## config.mk

```make
export PLATFORM = asap7
export DESIGN_NAME = sr_pulse_driver
export DESIGN_NICKNAME = d
export VERILOG_FILES = /design/src/rtl/sr_drv_pkg.sv /design/src/rtl/sr_pulse_driver_sync_2ff.sv /design/src/rtl/sr_pulse_driver.sv
export SDC_FILE = /design/constraint.sdc
export NUM_CORES = 1
export LEC_CHECK = 0
export BUFFER_PORTS_ARGS = -buffer_cell BUFx2_ASAP7_75t_R
export CORE_AREA = 1.2 1.2 6 6.2
export CORNER = BC
export CTS_CLUSTER_SIZE = 40
export DETAILED_ROUTE_END_ITERATION = 10
export DIE_AREA = 0 0 7.2 7.4
export GPL_TIMING_DRIVEN = 0
export PLACE_DENSITY = 0.87
export SYNTH_ARGS = -nofsm -noshare
export SYNTH_HDL_FRONTEND = slang
export SYNTH_SLANG_ARGS = --single-unit
```

## constraint.sdc

```tcl
# times in ps, capacitances in fF
create_clock -name clk -period 380 [get_ports clk]
set_input_delay 38 -clock clk [delete_from_list [all_inputs] [get_ports clk]]
set_output_delay 38 -clock clk [all_outputs]
set_load 1 [all_outputs]
```

## src/rtl/sr_drv_pkg.sv

```systemverilog
// Shared definitions for the SR latch pulse driver.
//   drv_state_t    : FSM state encoding (IDLE / PULSE / GAP)
//   DEF_PULSE_CYC  : default set/reset pulse width in clk cycles
//   DEF_GAP_CYC    : default settle gap after the pulse in clk cycles
//   MIN_GAP        : smallest legal gap; the gap must outlast the two-flop
//                    feedback synchronizer so the checked Q is post-pulse
package sr_drv_pkg;

  typedef enum logic [1:0] {
    IDLE  = 2'd0,
    PULSE = 2'd1,
    GAP   = 2'd2
  } drv_state_t;

  localparam int DEF_PULSE_CYC = 4;
  localparam int DEF_GAP_CYC   = 4;
  localparam int MIN_GAP       = 3;

endpackage

```

## src/rtl/sr_pulse_driver_sync_2ff.sv

```systemverilog
// Two-flop synchronizer for a single asynchronous level.
//   clk : destination clock
//   rst : synchronous active-high reset, clears both flops to 0
//   d   : asynchronous input
//   q   : synchronized output, two clk edges behind d
module sync_2ff (
  input  logic clk,
  input  logic rst,
  input  logic d,
  output logic q
);

  logic meta_p0;

  always_ff @(posedge clk) begin
    if (rst) begin
      meta_p0 <= 1'b0;
      q       <= 1'b0;
    end else begin
      meta_p0 <= d;
      q       <= meta_p0;
    end
  end

endmodule

```

## src/rtl/sr_pulse_driver.sv

```systemverilog
// Drives an external SR-style latch from a level command. Every accepted
// command becomes one set or reset pulse of PULSE_CYC cycles, followed by a
// GAP_CYC settle gap, after which the synchronized latch Q is compared with
// the commanded level and done (plus err on mismatch) pulses for one cycle.
//   clk        : sole clock, rising edge
//   rst        : synchronous active-high reset
//   cmd_valid  : command request
//   cmd_level  : requested latch state (1 = set, 0 = reset)
//   cmd_ready  : high when idle and able to accept a command
//   set_out    : registered S drive
//   rst_out    : registered R drive
//   q_fb       : asynchronous Q fed back from the latch
//   done       : one-cycle pulse at the end of each command
//   err        : one-cycle pulse with done when Q differs from the command
//   level_q    : last accepted cmd_level
module sr_pulse_driver
  import sr_drv_pkg::*;
#(
  parameter int PULSE_CYC = DEF_PULSE_CYC,
  parameter int GAP_CYC   = DEF_GAP_CYC,
  parameter int CNT_W     = 8
) (
  input  logic clk,
  input  logic rst,
  input  logic cmd_valid,
  input  logic cmd_level,
  output logic cmd_ready,
  output logic set_out,
  output logic rst_out,
  input  logic q_fb,
  output logic done,
  output logic err,
  output logic level_q
);

  localparam logic [CNT_W-1:0] PULSE_LAST = CNT_W'(PULSE_CYC - 1);
  localparam logic [CNT_W-1:0] GAP_LAST   = CNT_W'(GAP_CYC - 1);

  if (GAP_CYC < MIN_GAP) begin : g_gap_chk
    $error("GAP_CYC (%0d) must be at least %0d", GAP_CYC, MIN_GAP);
  end
  if (PULSE_CYC < 1) begin : g_pulse_chk
    $error("PULSE_CYC (%0d) must be at least 1", PULSE_CYC);
  end

  drv_state_t       state, state_nxt;
  logic [CNT_W-1:0] cnt, cnt_nxt;
  logic             q_sync;
  logic             accept;
  logic             pulse_end;
  logic             gap_end;

  logic             ready_nxt;
  logic             set_nxt;
  logic             rst_nxt;
  logic             done_nxt;
  logic             err_nxt;
  logic             level_nxt;

  sync_2ff u_q_sync (
    .clk (clk),
    .rst (rst),
    .d   (q_fb),
    .q   (q_sync)
  );

  assign accept    = cmd_valid && cmd_ready;
  assign pulse_end = (cnt == PULSE_LAST);
  assign gap_end   = (cnt == GAP_LAST);

  // State, counter and output registers
  always_ff @(posedge clk) begin
    if (rst) begin
      state     <= IDLE;
      cnt       <= '0;
      cmd_ready <= 1'b1;
      set_out   <= 1'b0;
      rst_out   <= 1'b0;
      done      <= 1'b0;
      err       <= 1'b0;
      level_q   <= 1'b0;
    end else begin
      state     <= state_nxt;
      cnt       <= cnt_nxt;
      cmd_ready <= ready_nxt;
      set_out   <= set_nxt;
      rst_out   <= rst_nxt;
      done      <= done_nxt;
      err       <= err_nxt;
      level_q   <= level_nxt;
    end
  end

  // Next-state and phase counter
  always_comb begin
    state_nxt = state;
    cnt_nxt   = cnt;
    case (state)
      IDLE: begin
        if (accept) begin
          state_nxt = PULSE;
          cnt_nxt   = '0;
        end
      end
      PULSE: begin
        if (pulse_end) begin
          state_nxt = GAP;
          cnt_nxt   = '0;
        end else begin
          cnt_nxt = cnt + CNT_W'(1);
        end
      end
      GAP: begin
        if (gap_end) begin
          state_nxt = IDLE;
          cnt_nxt   = '0;
        end else begin
          cnt_nxt = cnt + CNT_W'(1);
        end
      end
      default: begin
        state_nxt = IDLE;
        cnt_nxt   = '0;
      end
    endcase
  end

  // Next output values; drives default to 0 so they can never overlap and
  // are guaranteed low in IDLE and GAP.
  always_comb begin
    ready_nxt = cmd_ready;
    set_nxt   = 1'b0;
    rst_nxt   = 1'b0;
    done_nxt  = 1'b0;
    err_nxt   = 1'b0;
    level_nxt = level_q;
    case (state)
      IDLE: begin
        if (accept) begin
          ready_nxt = 1'b0;
          set_nxt   = cmd_level;
          rst_nxt   = ~cmd_level;
          level_nxt = cmd_level;
        end
      end
      PULSE: begin
        if (!pulse_end) begin
          set_nxt = set_out;
          rst_nxt = rst_out;
        end
      end
      GAP: begin
        if (gap_end) begin
          ready_nxt = 1'b1;
          done_nxt  = 1'b1;
          err_nxt   = (q_sync != level_q);
        end
      end
      default: begin
        ready_nxt = 1'b1;
      end
    endcase
  end

endmodule

```

# Yosys cells after proc, flatten, opt, wreduce, memory -nomap -nowiden
# Index checks and enable logic that the tools add are counted.
# totals
reg_bits	18
inputBits	5
word_cells	46
# op_classes
n_addsub	1
n_eq_ne	7
muxes	16
n_bitwise	4
n_reduce_logical	8
# op_table
operator	n
two-way mux 8 bit	2
one-hot mux 8 bit (2 select lines)	1
adder 8 x 1 -> 8 bit (second input constant)	1
== test 8 x 2 -> 1 bit (second input constant)	1
two-way mux 1 bit	6
two-way mux 2 bit	3
!= test 2 bit (second input constant)	3
one-hot mux 2 bit (3 select lines)	1
AND reduction 3 bit	2
inverter 1 bit	4
one-hot mux 1 bit (2 select lines)	2
OR reduction 2 bit	2
one-hot mux 1 bit (3 select lines)	1
OR reduction 3 bit	1
== test 2 x 1 -> 1 bit (second input constant)	1
== test 2 bit (second input constant)	1
zero test 2 bit	1
AND reduction 2 bit	1
logical AND 1 bit	1
!= test 1 bit	1

# Logic depth before layout (Yosys ltp)
# Gate-level depths: netlist (run 1).
# logic_depth
word_depth	3
depth_mapped	5
ltp_nobuf	4

# Hierarchy
# A second synthesis (run 1) with hierarchy kept.
# unflattened
cells_unflattened	100
area_unflattened_um2	12.378
# modules_own_cells
mod	instances	cells_per_inst	area_each_um2	seq_area_each_um2
sr_pulse_driver	1	94	11.460	4.666
sync_2ff	1	6	0.919	0.583

# Least setup slack after synthesis (run 1)
# Ideal clock, no wire load.
# synth_path
path_type	register -> register
startpoint	register cnt[0]
endpoint	register cnt[6]
arrival_time_ps	157.8
setup_slack_ps	212.1
stages_incl_launch_ff	6
period_less_slack_ps	167.9
cell_sequence	DFFHQNx1 OR4x1 BUFx3 OR3x1 AO21x1 OA211x2
# synth_via
elab_chain_len	3
word_cells_on_any_way	4
cone_classes	add/sub (1); eq/ne (1); mux (2)
# synth_lines
item	line	rtl
from (decl)	sr_pulse_driver.sv:47	logic [CNT_W-1:0] cnt, cnt_nxt;
from (signal assigned)	sr_pulse_driver.sv:84	cnt <= cnt_nxt;
adder 8 x 1 -> 8 bit or == test 8 x 2 -> 1 bit (tied branches)	n/a	
two-way mux 8 bit *	sr_pulse_driver.sv:106, sr_pulse_driver.sv:114	
one-hot mux 8 bit (2 select lines) *	sr_pulse_driver.sv:98	case (state)
# Every way passes the cells marked *; elsewhere a longest branch is shown, timed or not.
# A chain may end at the register's enable or synchronous reset.

# Worst setup path after layout (run 1)
# Same ends and word-level chain as after synthesis.

==> impl_metrics.toml, run 1 <==
[cts]
cts_root_buf = "BUFx2"
cts_buffers = 3
clk_pin_slew_ps = 23
clkSinkCount = 18
clockBufferDepth = 2
cts_tree = "done"
htree_levels = 1
cts-hold-fix-buffers = 0
clk_latency_ps = 34
post_cts.repair.setup_buffers = 0
ctsResizeCount = 0

[sta]
min_period_over_period = 0.449
slew_headroom = 0.861
max_freq_ghz = 5.86
fin_ws_ps = 209
rsz0062_at_grt = "false"
drv_slew = 0
finalSetupViolCount = 0
tns_ps = 0
period_needed_ps = 171
hold_viol = 0
skew_ps = 2.39
worst_pin_slew_ps = 44.3
whs_ps = 13.9

[finish]
synthToLayoutAreaGrowth_pct = 15.9
drive_above_1_share = 0.304
final_common_cell = "DFFHQNx1"
antenna_cells = 0
nets = 121
stdcell_area_um2 = 15.0
layout_common_cells = "DFFHQNx1, INVx1, BUFx2"

[pwr]
ir_worst_vdd_mv = 5.07
power.density_mw_per_mm2 = 9380
p_leak_nw = 9.28

[floorplanning]
placementRows = 17
io_pins = 11
chipHeight_um = 7.40
start_util = 0.594
die_width_um = 7.20
fp.coreArea_um2 = 21.8
die_area_um2 = 53.3

[min_path]
hold_class = "in2reg"
worst_hold_startpoint = "q_fb"
worstHoldEndpoint = "u_q_sync.meta_p0"
min_path_cells = 2

[setup_path]
critPathMaxFanout = 8
crit_type = "reg2reg"
r2r-end = "cnt[6]"
cp.required_ps = 414
rr_startpoint = "cnt[0]"
rr_worst_depth = 5
rrSetupSlack_ps = 209
arrival_ps = 204
worstSetupEndpointType = "flop"
start_kind = "flop"

[drt]
drtAntennaViolNets = 0
drc = 0
vias = 911
wirelength_um = 215
detail_route.vias_per_cell = 6.11
routedWlPerCell_um = 1.44
drtIter0Drc = 22
dr.pass1.iters = 2

[synthesis]
ys_types = 25
yosys-top-cells-area = "DFFHQNx1, AO21x1, AOI21x1, INVx1, OAI21x1"
synth_xor_area_frac = 0.0372
synthAdderAreaFrac = 0
syn_area_per_cell_um2 = 0.128
yosysWarnings = 1
synth_ff_type = "DFFHQNx1"
yosysSeqAreaShare = 0.405
synth_comb_area_leader = "simple AND/OR/NAND/NOR gates"
ys_seq_elements = 18
syn_inst = 101
yosysTopAreaCell = "DFFHQNx1"
async_flop_share = 0
syn_area_um2 = 12.9
yosysTopAreaCellShare = 0.405
synthesis.nets = 106
synth-compound-area-share = 0.213
yosys.area_share.simple = 0.252

[place]
port_buffers = 10
place.gp.congestion = 0.468
hpwl_um = 164
placed_cell_area_um2 = 14.7
dp_slack_ps = 206

[global_routing]
grt_max_degree = 11
grt_pass1_wl_um = 369
grt.overflow.total = 0
grt_usage = 0.0547
grt_pass1_vias = 876

[job]
drv_cap = 0

[run_status]
status = "finished, final reports clean"
[metal layers]
layer | wire (um) | vias to the layer above | part of all wire | track usage
M3 | 114 | 40 | 0.53 | 0.115
M7 | 0 | - | 0 | 0
M2 | 78 | 489 | 0.36 | 0.111
M4 | 16 | 12 | 0.074 | 0.0271
M6 | 0 | 0 | 0 | 0
M1 | - | 370 | - | -
M5 | 6 | 0 | 0.028 | 0.0126
[metrics by stage]
stage	total power, mW	utilization	instances
after CTS	0.141	0.688	149
after floorplan	0.0988	-	101
after detailed placement	0.104	0.672	145
final	0.141	0.688	149
after global placement	0.103	0.672	145
after global routing	0.145	0.688	149
[worst max path at each step]
stage	end	from	cells after the start
global route	cnt[6]	cnt[0]	5
CTS	cnt[6]	cnt[0]	5
detailed placement	cnt[6]	cnt[0]	5
floorplan	cnt[6]	cnt[0]	5
finish	cnt[6]	cnt[0]	5
global placement	cnt[6]	cnt[0]	5
[where the power goes]
group / switching, mW / leakage [nW] / internal [mW]
Sequential: 0.00225 / 2.93 / 0.0741
Clock: 0.0228 / 0.217 / 0.0170
Combinational: 0.0131 / 6.13 / 0.0114
Total: 0.0382 / 9.28 / 0.103
[sequential cells by signal, indices dropped and copies added (netlist names)]
signal            flops
cmd_ready             1
cnt                   8
done                  1
err                   1
level_q               1
rst_out               1
set_out               1
state                 2
u_q_sync.meta_p0      1
u_q_sync.q            1
[Yosys cell counts (2+ instances only)]
cell	n
OR2x2	2
INVx1	17
NAND2x1	5
OR4x1	4
OR3x1	5
OAI21x1	5
BUFx2	3
AND4x1	2
AOI21x1	7
OA211x2	2
XOR2x2	2
OR5x1	2
AO21x1	10
OR3x4	3
AND4x2	2
NOR2x1	4
DFFHQNx1	18
[worst max-delay path, stage by stage (launching register included)]
cell and delay [ps]:
DFFHQNx1 55, OR4x1 31, BUFx3 19, OR3x1 26, AO21x1 17, OA211x2 21
[logic make-up after synthesis]
| group | count (synthesis) |
|---|---|
| AO/OA/AOI/OAI | 26 |
| XOR/XNOR | 3 |
| buffers and inverters | 22 |
| flip-flops | 18 |
| AND/OR/NAND/NOR | 32 |
[final cells by class]
type                            instances  area, um^2
Fill cell                             115        6.81
Clock buffer                            4       0.335
Buffer                                  5       0.452
Sequential cell                        18        5.25
Tap cell                               34       0.991
Multi-Input combinational cell         61        6.50
Inverter                               17       0.744
Timing Repair Buffer                   10       0.729
Note: power is estimated with default switching activity, not from simulation.
==> run 2, diff against run 1 <==
--- a/config.mk
+++ b/config.mk
@@ -5,14 +5,15 @@
 export SDC_FILE = /design/constraint.sdc
 export NUM_CORES = 1
 export LEC_CHECK = 0
+export ABC_AREA = 1
 export BUFFER_PORTS_ARGS = -buffer_cell BUFx2_ASAP7_75t_R
-export CORE_AREA = 1.2 1.2 6 6.2
+export CORE_AREA = 1.2 1.2 6.3 6.5
 export CORNER = BC
 export CTS_CLUSTER_SIZE = 40
 export DETAILED_ROUTE_END_ITERATION = 10
-export DIE_AREA = 0 0 7.2 7.4
+export DIE_AREA = 0 0 7.5 7.7
 export GPL_TIMING_DRIVEN = 0
-export PLACE_DENSITY = 0.87
+export PLACE_DENSITY = 0.85
 export SYNTH_ARGS = -nofsm -noshare
 export SYNTH_HDL_FRONTEND = slang
 export SYNTH_SLANG_ARGS = --single-unit
==> constraint.sdc (replaced) <==
# times in ps, capacitances in fF
create_clock -name clk -period 170 [get_ports clk]
set_input_delay 17 -clock clk [delete_from_list [all_inputs] [get_ports clk]]
set_output_delay 17 -clock clk [all_outputs]
set_load 1 [all_outputs]
==> run 2 against run 1 <==
Against the previous run: design area up 9.9%; first-iteration DRC count down 91%; global-route usage down 0.34 points; clock power up 130%; non-clock buffer count down 2; hold slack got worse by 14 ps; routed wire length is 0.93% higher; critical endpoint is now cnt[5]; highest routed layer unchanged.
==> impl_metrics.toml, run 2 <==
[run_status]
status = "finished, final reports clean"

[synthesis]
yosysTopAreaCellShare = 0.368
synthTopCellsByCount = "DFFHQNx1, INVx1, NAND2x1"
async_flop_share = 0
synthesis.nets = 116
synth_ff_type = "DFFHQNx1"
syn_inst = 111
post-synth-top-count-cell = "DFFHQNx1"
syn_area_per_cell_um2 = 0.128
yosysWarnings = 1
yosys-top-cells-area = "DFFHQNx1, AOI21x1, NAND2x1, NOR2x1, INVx1"
ys_types = 25
yosysSeqAreaShare = 0.368
yosysTopAreaCell = "DFFHQNx1"
syn_area_um2 = 14.2
ys_seq_elements = 18

[floorplanning]
start_util = 0.553
io_pins = 11
die_width_um = 7.50
chipHeight_um = 7.70
placementRows = 19
die_area_um2 = 57.8
fp.coreArea_um2 = 25.8

[setup_path]
crit_type = "reg2reg"
cpLargestDelayFamily = "simple AND/OR/NAND/NOR gates"
cp.required_ps = 196
arrival_ps = 181
slowest_delay_ps = 53
critPathMaxFanout = 4
critPathBufInv = 0
worstSetupEndpointType = "flop"
crit_path_cell_trace = "NOR2x1 -> NAND3x1 -> XOR2x2 -> NAND2x1 -> AOI21x1"
crit_slowest_cell = "DFFHQNx1"
start_kind = "flop"

[global_routing]
grt_usage = 0.0513
grt_pass1_wl_um = 382
grt_max_degree = 11
grt.overflow.total = 0
grt_pass1_vias = 923

[finish]
nets = 132
antenna_cells = 0
final_common_cell = "DFFHQNx1"
synthToLayoutAreaGrowth_pct = 15.8
layout_common_cells = "DFFHQNx1, INVx1, NAND2x1, BUFx2, AOI21x1"
drive_above_1_share = 0.325
stdcell_area_um2 = 16.5
reg.largest.list = "cnt (8), state (2)"
final_util = 0.640
fillers = 134
largest_register_ffs = 8
regMostFlops = "cnt"
stdcell_count = 164

[cts]
cts_root_buf = "BUFx2"
clk_latency_ps = 33
clockBufferDepth = 2
ctsResizeCount = 0
cts_tree = "done"
clk_pin_slew_ps = 24
cts_buffers = 3
clkSinkCount = 18
htree_levels = 1

[place]
place.gp.congestion = 0.471
placed_cell_area_um2 = 16.0
port_buffers = 9
hpwl_um = 176
dp_cells = 158

[drt]
dr.pass1.iters = 2
detail_route.vias_per_cell = 5.55
drtAntennaViolNets = 0
routedWlPerCell_um = 1.32
drtIter0Drc = 2
vias = 910
drc = 0
wirelength_um = 217

[pwr]
swShare = 0.288
net-switching-power_mw = 0.0951
total_power_mw = 0.330
pwr-share-seq = 0.522
combPwrFrac = 0.206
p_leak_nw = 9.47
ir_worst_vdd_mv = 7.33
pwr-share-clk = 0.272
power.density_mw_per_mm2 = 20000
p_int_mw = 0.235

[sta]
max_freq_ghz = 6.41
worst_pin_slew_ps = 43.1
slew_headroom = 0.865
drv_slew = 0
skew_ps = 2.27
rsz0062_at_grt = "false"
hold_viol = 0
tns_ps = 0
min_period_over_period = 0.917
period_needed_ps = 156
finalSetupViolCount = 0

[min_path]
hold_class = "in2reg"

[job]
drv_cap = 0
## run 2: cell count changes after synthesis, moves of 3 or more
cell / change
AND3x1: +3
AO21x1: -8
AOI21x1: +4
BUFx2: -3
INVx2: +3
NAND2x1: +9
NAND2x2: +3
NOR2x1: +6
OA21x2: +4
OR3x1: -5
OR3x4: -3
## run 2: worst paths after layout
check / start / end / slack (ps) / depth (start not counted)
setup / recovery: cnt[3] / cnt[5] / 14 / 5
hold / removal: cmd_level / set_out / 0.3 / 3
setup reg to reg: cnt[3] / cnt[5] / 14 / 5
hold reg to reg: u_q_sync.meta_p0 / u_q_sync.q / 34 / 1
## run 2: routing by layer
layer	routed length, um	vias up	share of wire	track usage
M1	-	381	-	-
M2	78	481	0.36	0.0932
M3	113	40	0.52	0.114
M4	17	8	0.078	0.0169
M5	8	0	0.037	0.0246
M6	0	0	0	0
M7	0	-	0	0
## run 2: cells by family (layout without fill, tap and decap cells)
kind of cell,after synthesis,in the layout,share of synthesized area
xor+xnor,3,3,0.0338
buf+inv,21,36,0.0839
compound gates,25,25,0.200
flops,18,18,0.368
simple gates,44,44,0.314
## run 2: cell type report
cell class	instances	area [um^2]	area share
buffer	2	0.292	0.0177
clock buffer	4	0.335	0.0203
inverter	19	0.904	0.0548
multi-input combinational	72	7.80	0.473
sequential	18	5.25	0.318
tap	38	1.11	0.0672
timing repair buffer	11	0.802	0.0486
## run 2: power groups by stage
| stage | clock [mW] | sequential [mW] | combinational (mW) |
|---|---|---|---|
| finish | 0.0898 | 0.172 | 0.0678 |
| global route | 0.0943 | 0.173 | 0.0712 |
| CTS | 0.0903 | 0.172 | 0.0681 |
| detailed placement | 0 | 0.179 | 0.0668 |
| global placement | 0 | 0.179 | 0.0659 |
| floorplan | 0 | 0.178 | 0.0570 |
## run 2: stage by stage
step	hold WS, ps	setup slack (ps)
6_report	0.286	14.0
5_1_grt	0.729	6.90
4_1_cts	0.291	14.2
3_5_place_dp	27.3	12.7
3_3_place_gp	27.2	14.7
2_1_floorplan	19.2	20.7
## run 2: worst register-to-register path, delay by kind of cell, from the launching register on
family	cells	stage delay (ps)
DFF	1	53
xor gates and xnor gates	1	30
and+or+nand+nor	3	56
AOI/OAI and AO/OA	1	9
## run 2: repair_timing
action | 4_1_cts | 5_1_grt
hold buffers | 2 | 0
endpoints found under the hold margin | 8 | 0
setup buffers | 0 | 0
==> run 3, diff against run 2 <==
--- a/config.mk
+++ b/config.mk
@@ -14,6 +14,7 @@
 export DIE_AREA = 0 0 7.5 7.7
 export GPL_TIMING_DRIVEN = 0
 export PLACE_DENSITY = 0.85
+export SETUP_SLACK_MARGIN = 50.0
 export SYNTH_ARGS = -nofsm -noshare
 export SYNTH_HDL_FRONTEND = slang
 export SYNTH_SLANG_ARGS = --single-unit
==> run 3 against run 2 <==
Against the previous run: clock-buffer cell count stayed put; global-route usage grew 0.68 points; critical path type unchanged; sequential power about the same; hold slack improved by 1.2 ps; highest routed layer unchanged; largest cell class unchanged; worst setup slack improved by 12 ps; die area is the same; largest power group unchanged; final cell count grew 12%; clock skew rose by 0.28 ps; sequential cell count stayed put.
==> impl_metrics.toml, run 3 (synthesis results as in run 2) <==
[run_status]
status = "finished, final reports clean"

[finish]
drive_above_1_share = 0.476
antenna_cells = 0
final_util = 0.729
regMostFlops = "cnt"
multi_input_area_um2 = 8.09
layout_common_cells = "BUFx3, INVx1, DFFHQNx1"
fillers = 121
reg.largest.list = "cnt (8), state (2)"
nets = 151
synthToLayoutAreaGrowth_pct = 31.8
final_common_cell = "BUFx3"
regArea_um2 = 5.31
largest_register_ffs = 8

[cts]
cts_buffers = 3
clk_pin_slew_ps = 24
htree_levels = 1
clk_latency_ps = 34
clockBufferDepth = 2
cts_root_buf = "BUFx2"
cts_tree = "done"
clkSinkCount = 18

[pwr]
power.density_mw_per_mm2 = 18900
p_leak_nw = 12.4
ir_worst_vdd_mv = 6.88

[floorplanning]
io_pins = 11
start_util = 0.553
fp.coreArea_um2 = 25.8
die_area_um2 = 57.8
chipHeight_um = 7.70
placementRows = 19
die_width_um = 7.50

[drt]
dr.pass1.iters = 2
dr_wl_m4_um = 14
vias = 992
detail_route.vias_per_cell = 5.42
drtAntennaViolNets = 0
wl_m2_um = 93
drtIter0Drc = 9
drc = 0
wl_m3_um = 128
routedWlPerCell_um = 1.33
wirelength_um = 244

[global_routing]
grt.overflow.total = 0
grt_pass1_vias = 1001
grt_pass1_wl_um = 435
grt_max_degree = 11
grt_usage = 0.0581

[sta]
min_period_over_period = 0.849
drv_slew = 0
skew_ps = 2.55
tns_ps = 0
slew_headroom = 0.877
hold_viol = 0
finalSetupViolCount = 0
worst_pin_slew_ps = 39.4
max_freq_ghz = 6.93
period_needed_ps = 144
fin_ws_ps = 25.7
rsz0062_at_grt = "true"

[place]
port_buffers = 9
hpwl_um = 172
dp_slack_ps = 15.4
place.gp.congestion = 0.484

[setup_path]
rr_worst_depth = 6
cp.required_ps = 196
rr_startpoint = "state[0]"
start_kind = "flop"
critPathLaunch = "state[0]"
worstSetupEndpointType = "flop"
crit_type = "reg2reg"
critPathMaxFanout = 5
arrival_ps = 171

[job]
drv_cap = 0

[min_path]
worst_hold_startpoint = "rst"
hold_class = "in2reg"
min_path_cells = 3
==> run 3: final timing paths <==
check / end / slack (ps)
max: cnt[1] / 26
min: cnt[7] / 1
max reg2reg: cnt[1] / 26
min reg2reg: u_q_sync.q / 34
==> run 3: per-layer routing <==
layer / up-vias / GRT usage / share of wire
M7: - / 0 / 0
M3: 38 / 0.127 / 0.52
M6: 0 / 0 / 0
M2: 525 / 0.114 / 0.38
M5: 0 / 0.0246 / 0.033
M4: 10 / 0.0155 / 0.057
M1: 419 / - / -
==> run 3: layout make-up <==
class                      count  share of cell area
buffer                         2              0.0155
clock buffer                   4              0.0179
inverter                      19              0.0497
multi-input combinational     72               0.431
sequential                    18               0.283
tap                           38              0.0590
timing repair buffer          30               0.144
==> run 3: power by group <==
| group | total, mW | internal, mW | leakage [nW] | switching [mW] |
|---|---|---|---|---|
| Combinational | 0.0939 | 0.0490 | 9.11 | 0.0449 |
| Sequential | 0.172 | 0.167 | 3.10 | 0.00450 |
| Clock | 0.0894 | 0.0381 | 0.217 | 0.0513 |
| Total | 0.355 | 0.254 | 12.4 | 0.101 |
==> run 3: critical path, cell delays in order, from the launching register on <==
cell      delay [ps]
DFFHQNx1          42
BUFx6f            16
XNOR2x2           32
INVx3             12
OAI21x1            7
OR2x2             18
AOI21x1            8
==> run 3: stage by stage <==
step	power [mW]	area, um^2	cells	hold slack [ps]
global route	0.364	18.8	183	1.52
floorplan	0.237	14.5	111	19.2
detailed placement	0.248	16.2	158	27.4
global placement	0.247	16.2	158	27.0
CTS	0.348	18.3	180	1.38
finish	0.355	18.8	183	1.49
==> run 3: what timing repair did <==
action / 4_1_cts / 5_1_grt
hold buffers: 3 / 0
endpoints found under the hold margin: 8 / 0
setup buffers: 15 / 3
resized for setup: 5 / 5
pin swaps: 16 / 7
gates cloned: 0 / 0
setup endpoints to repair: 17 / 18
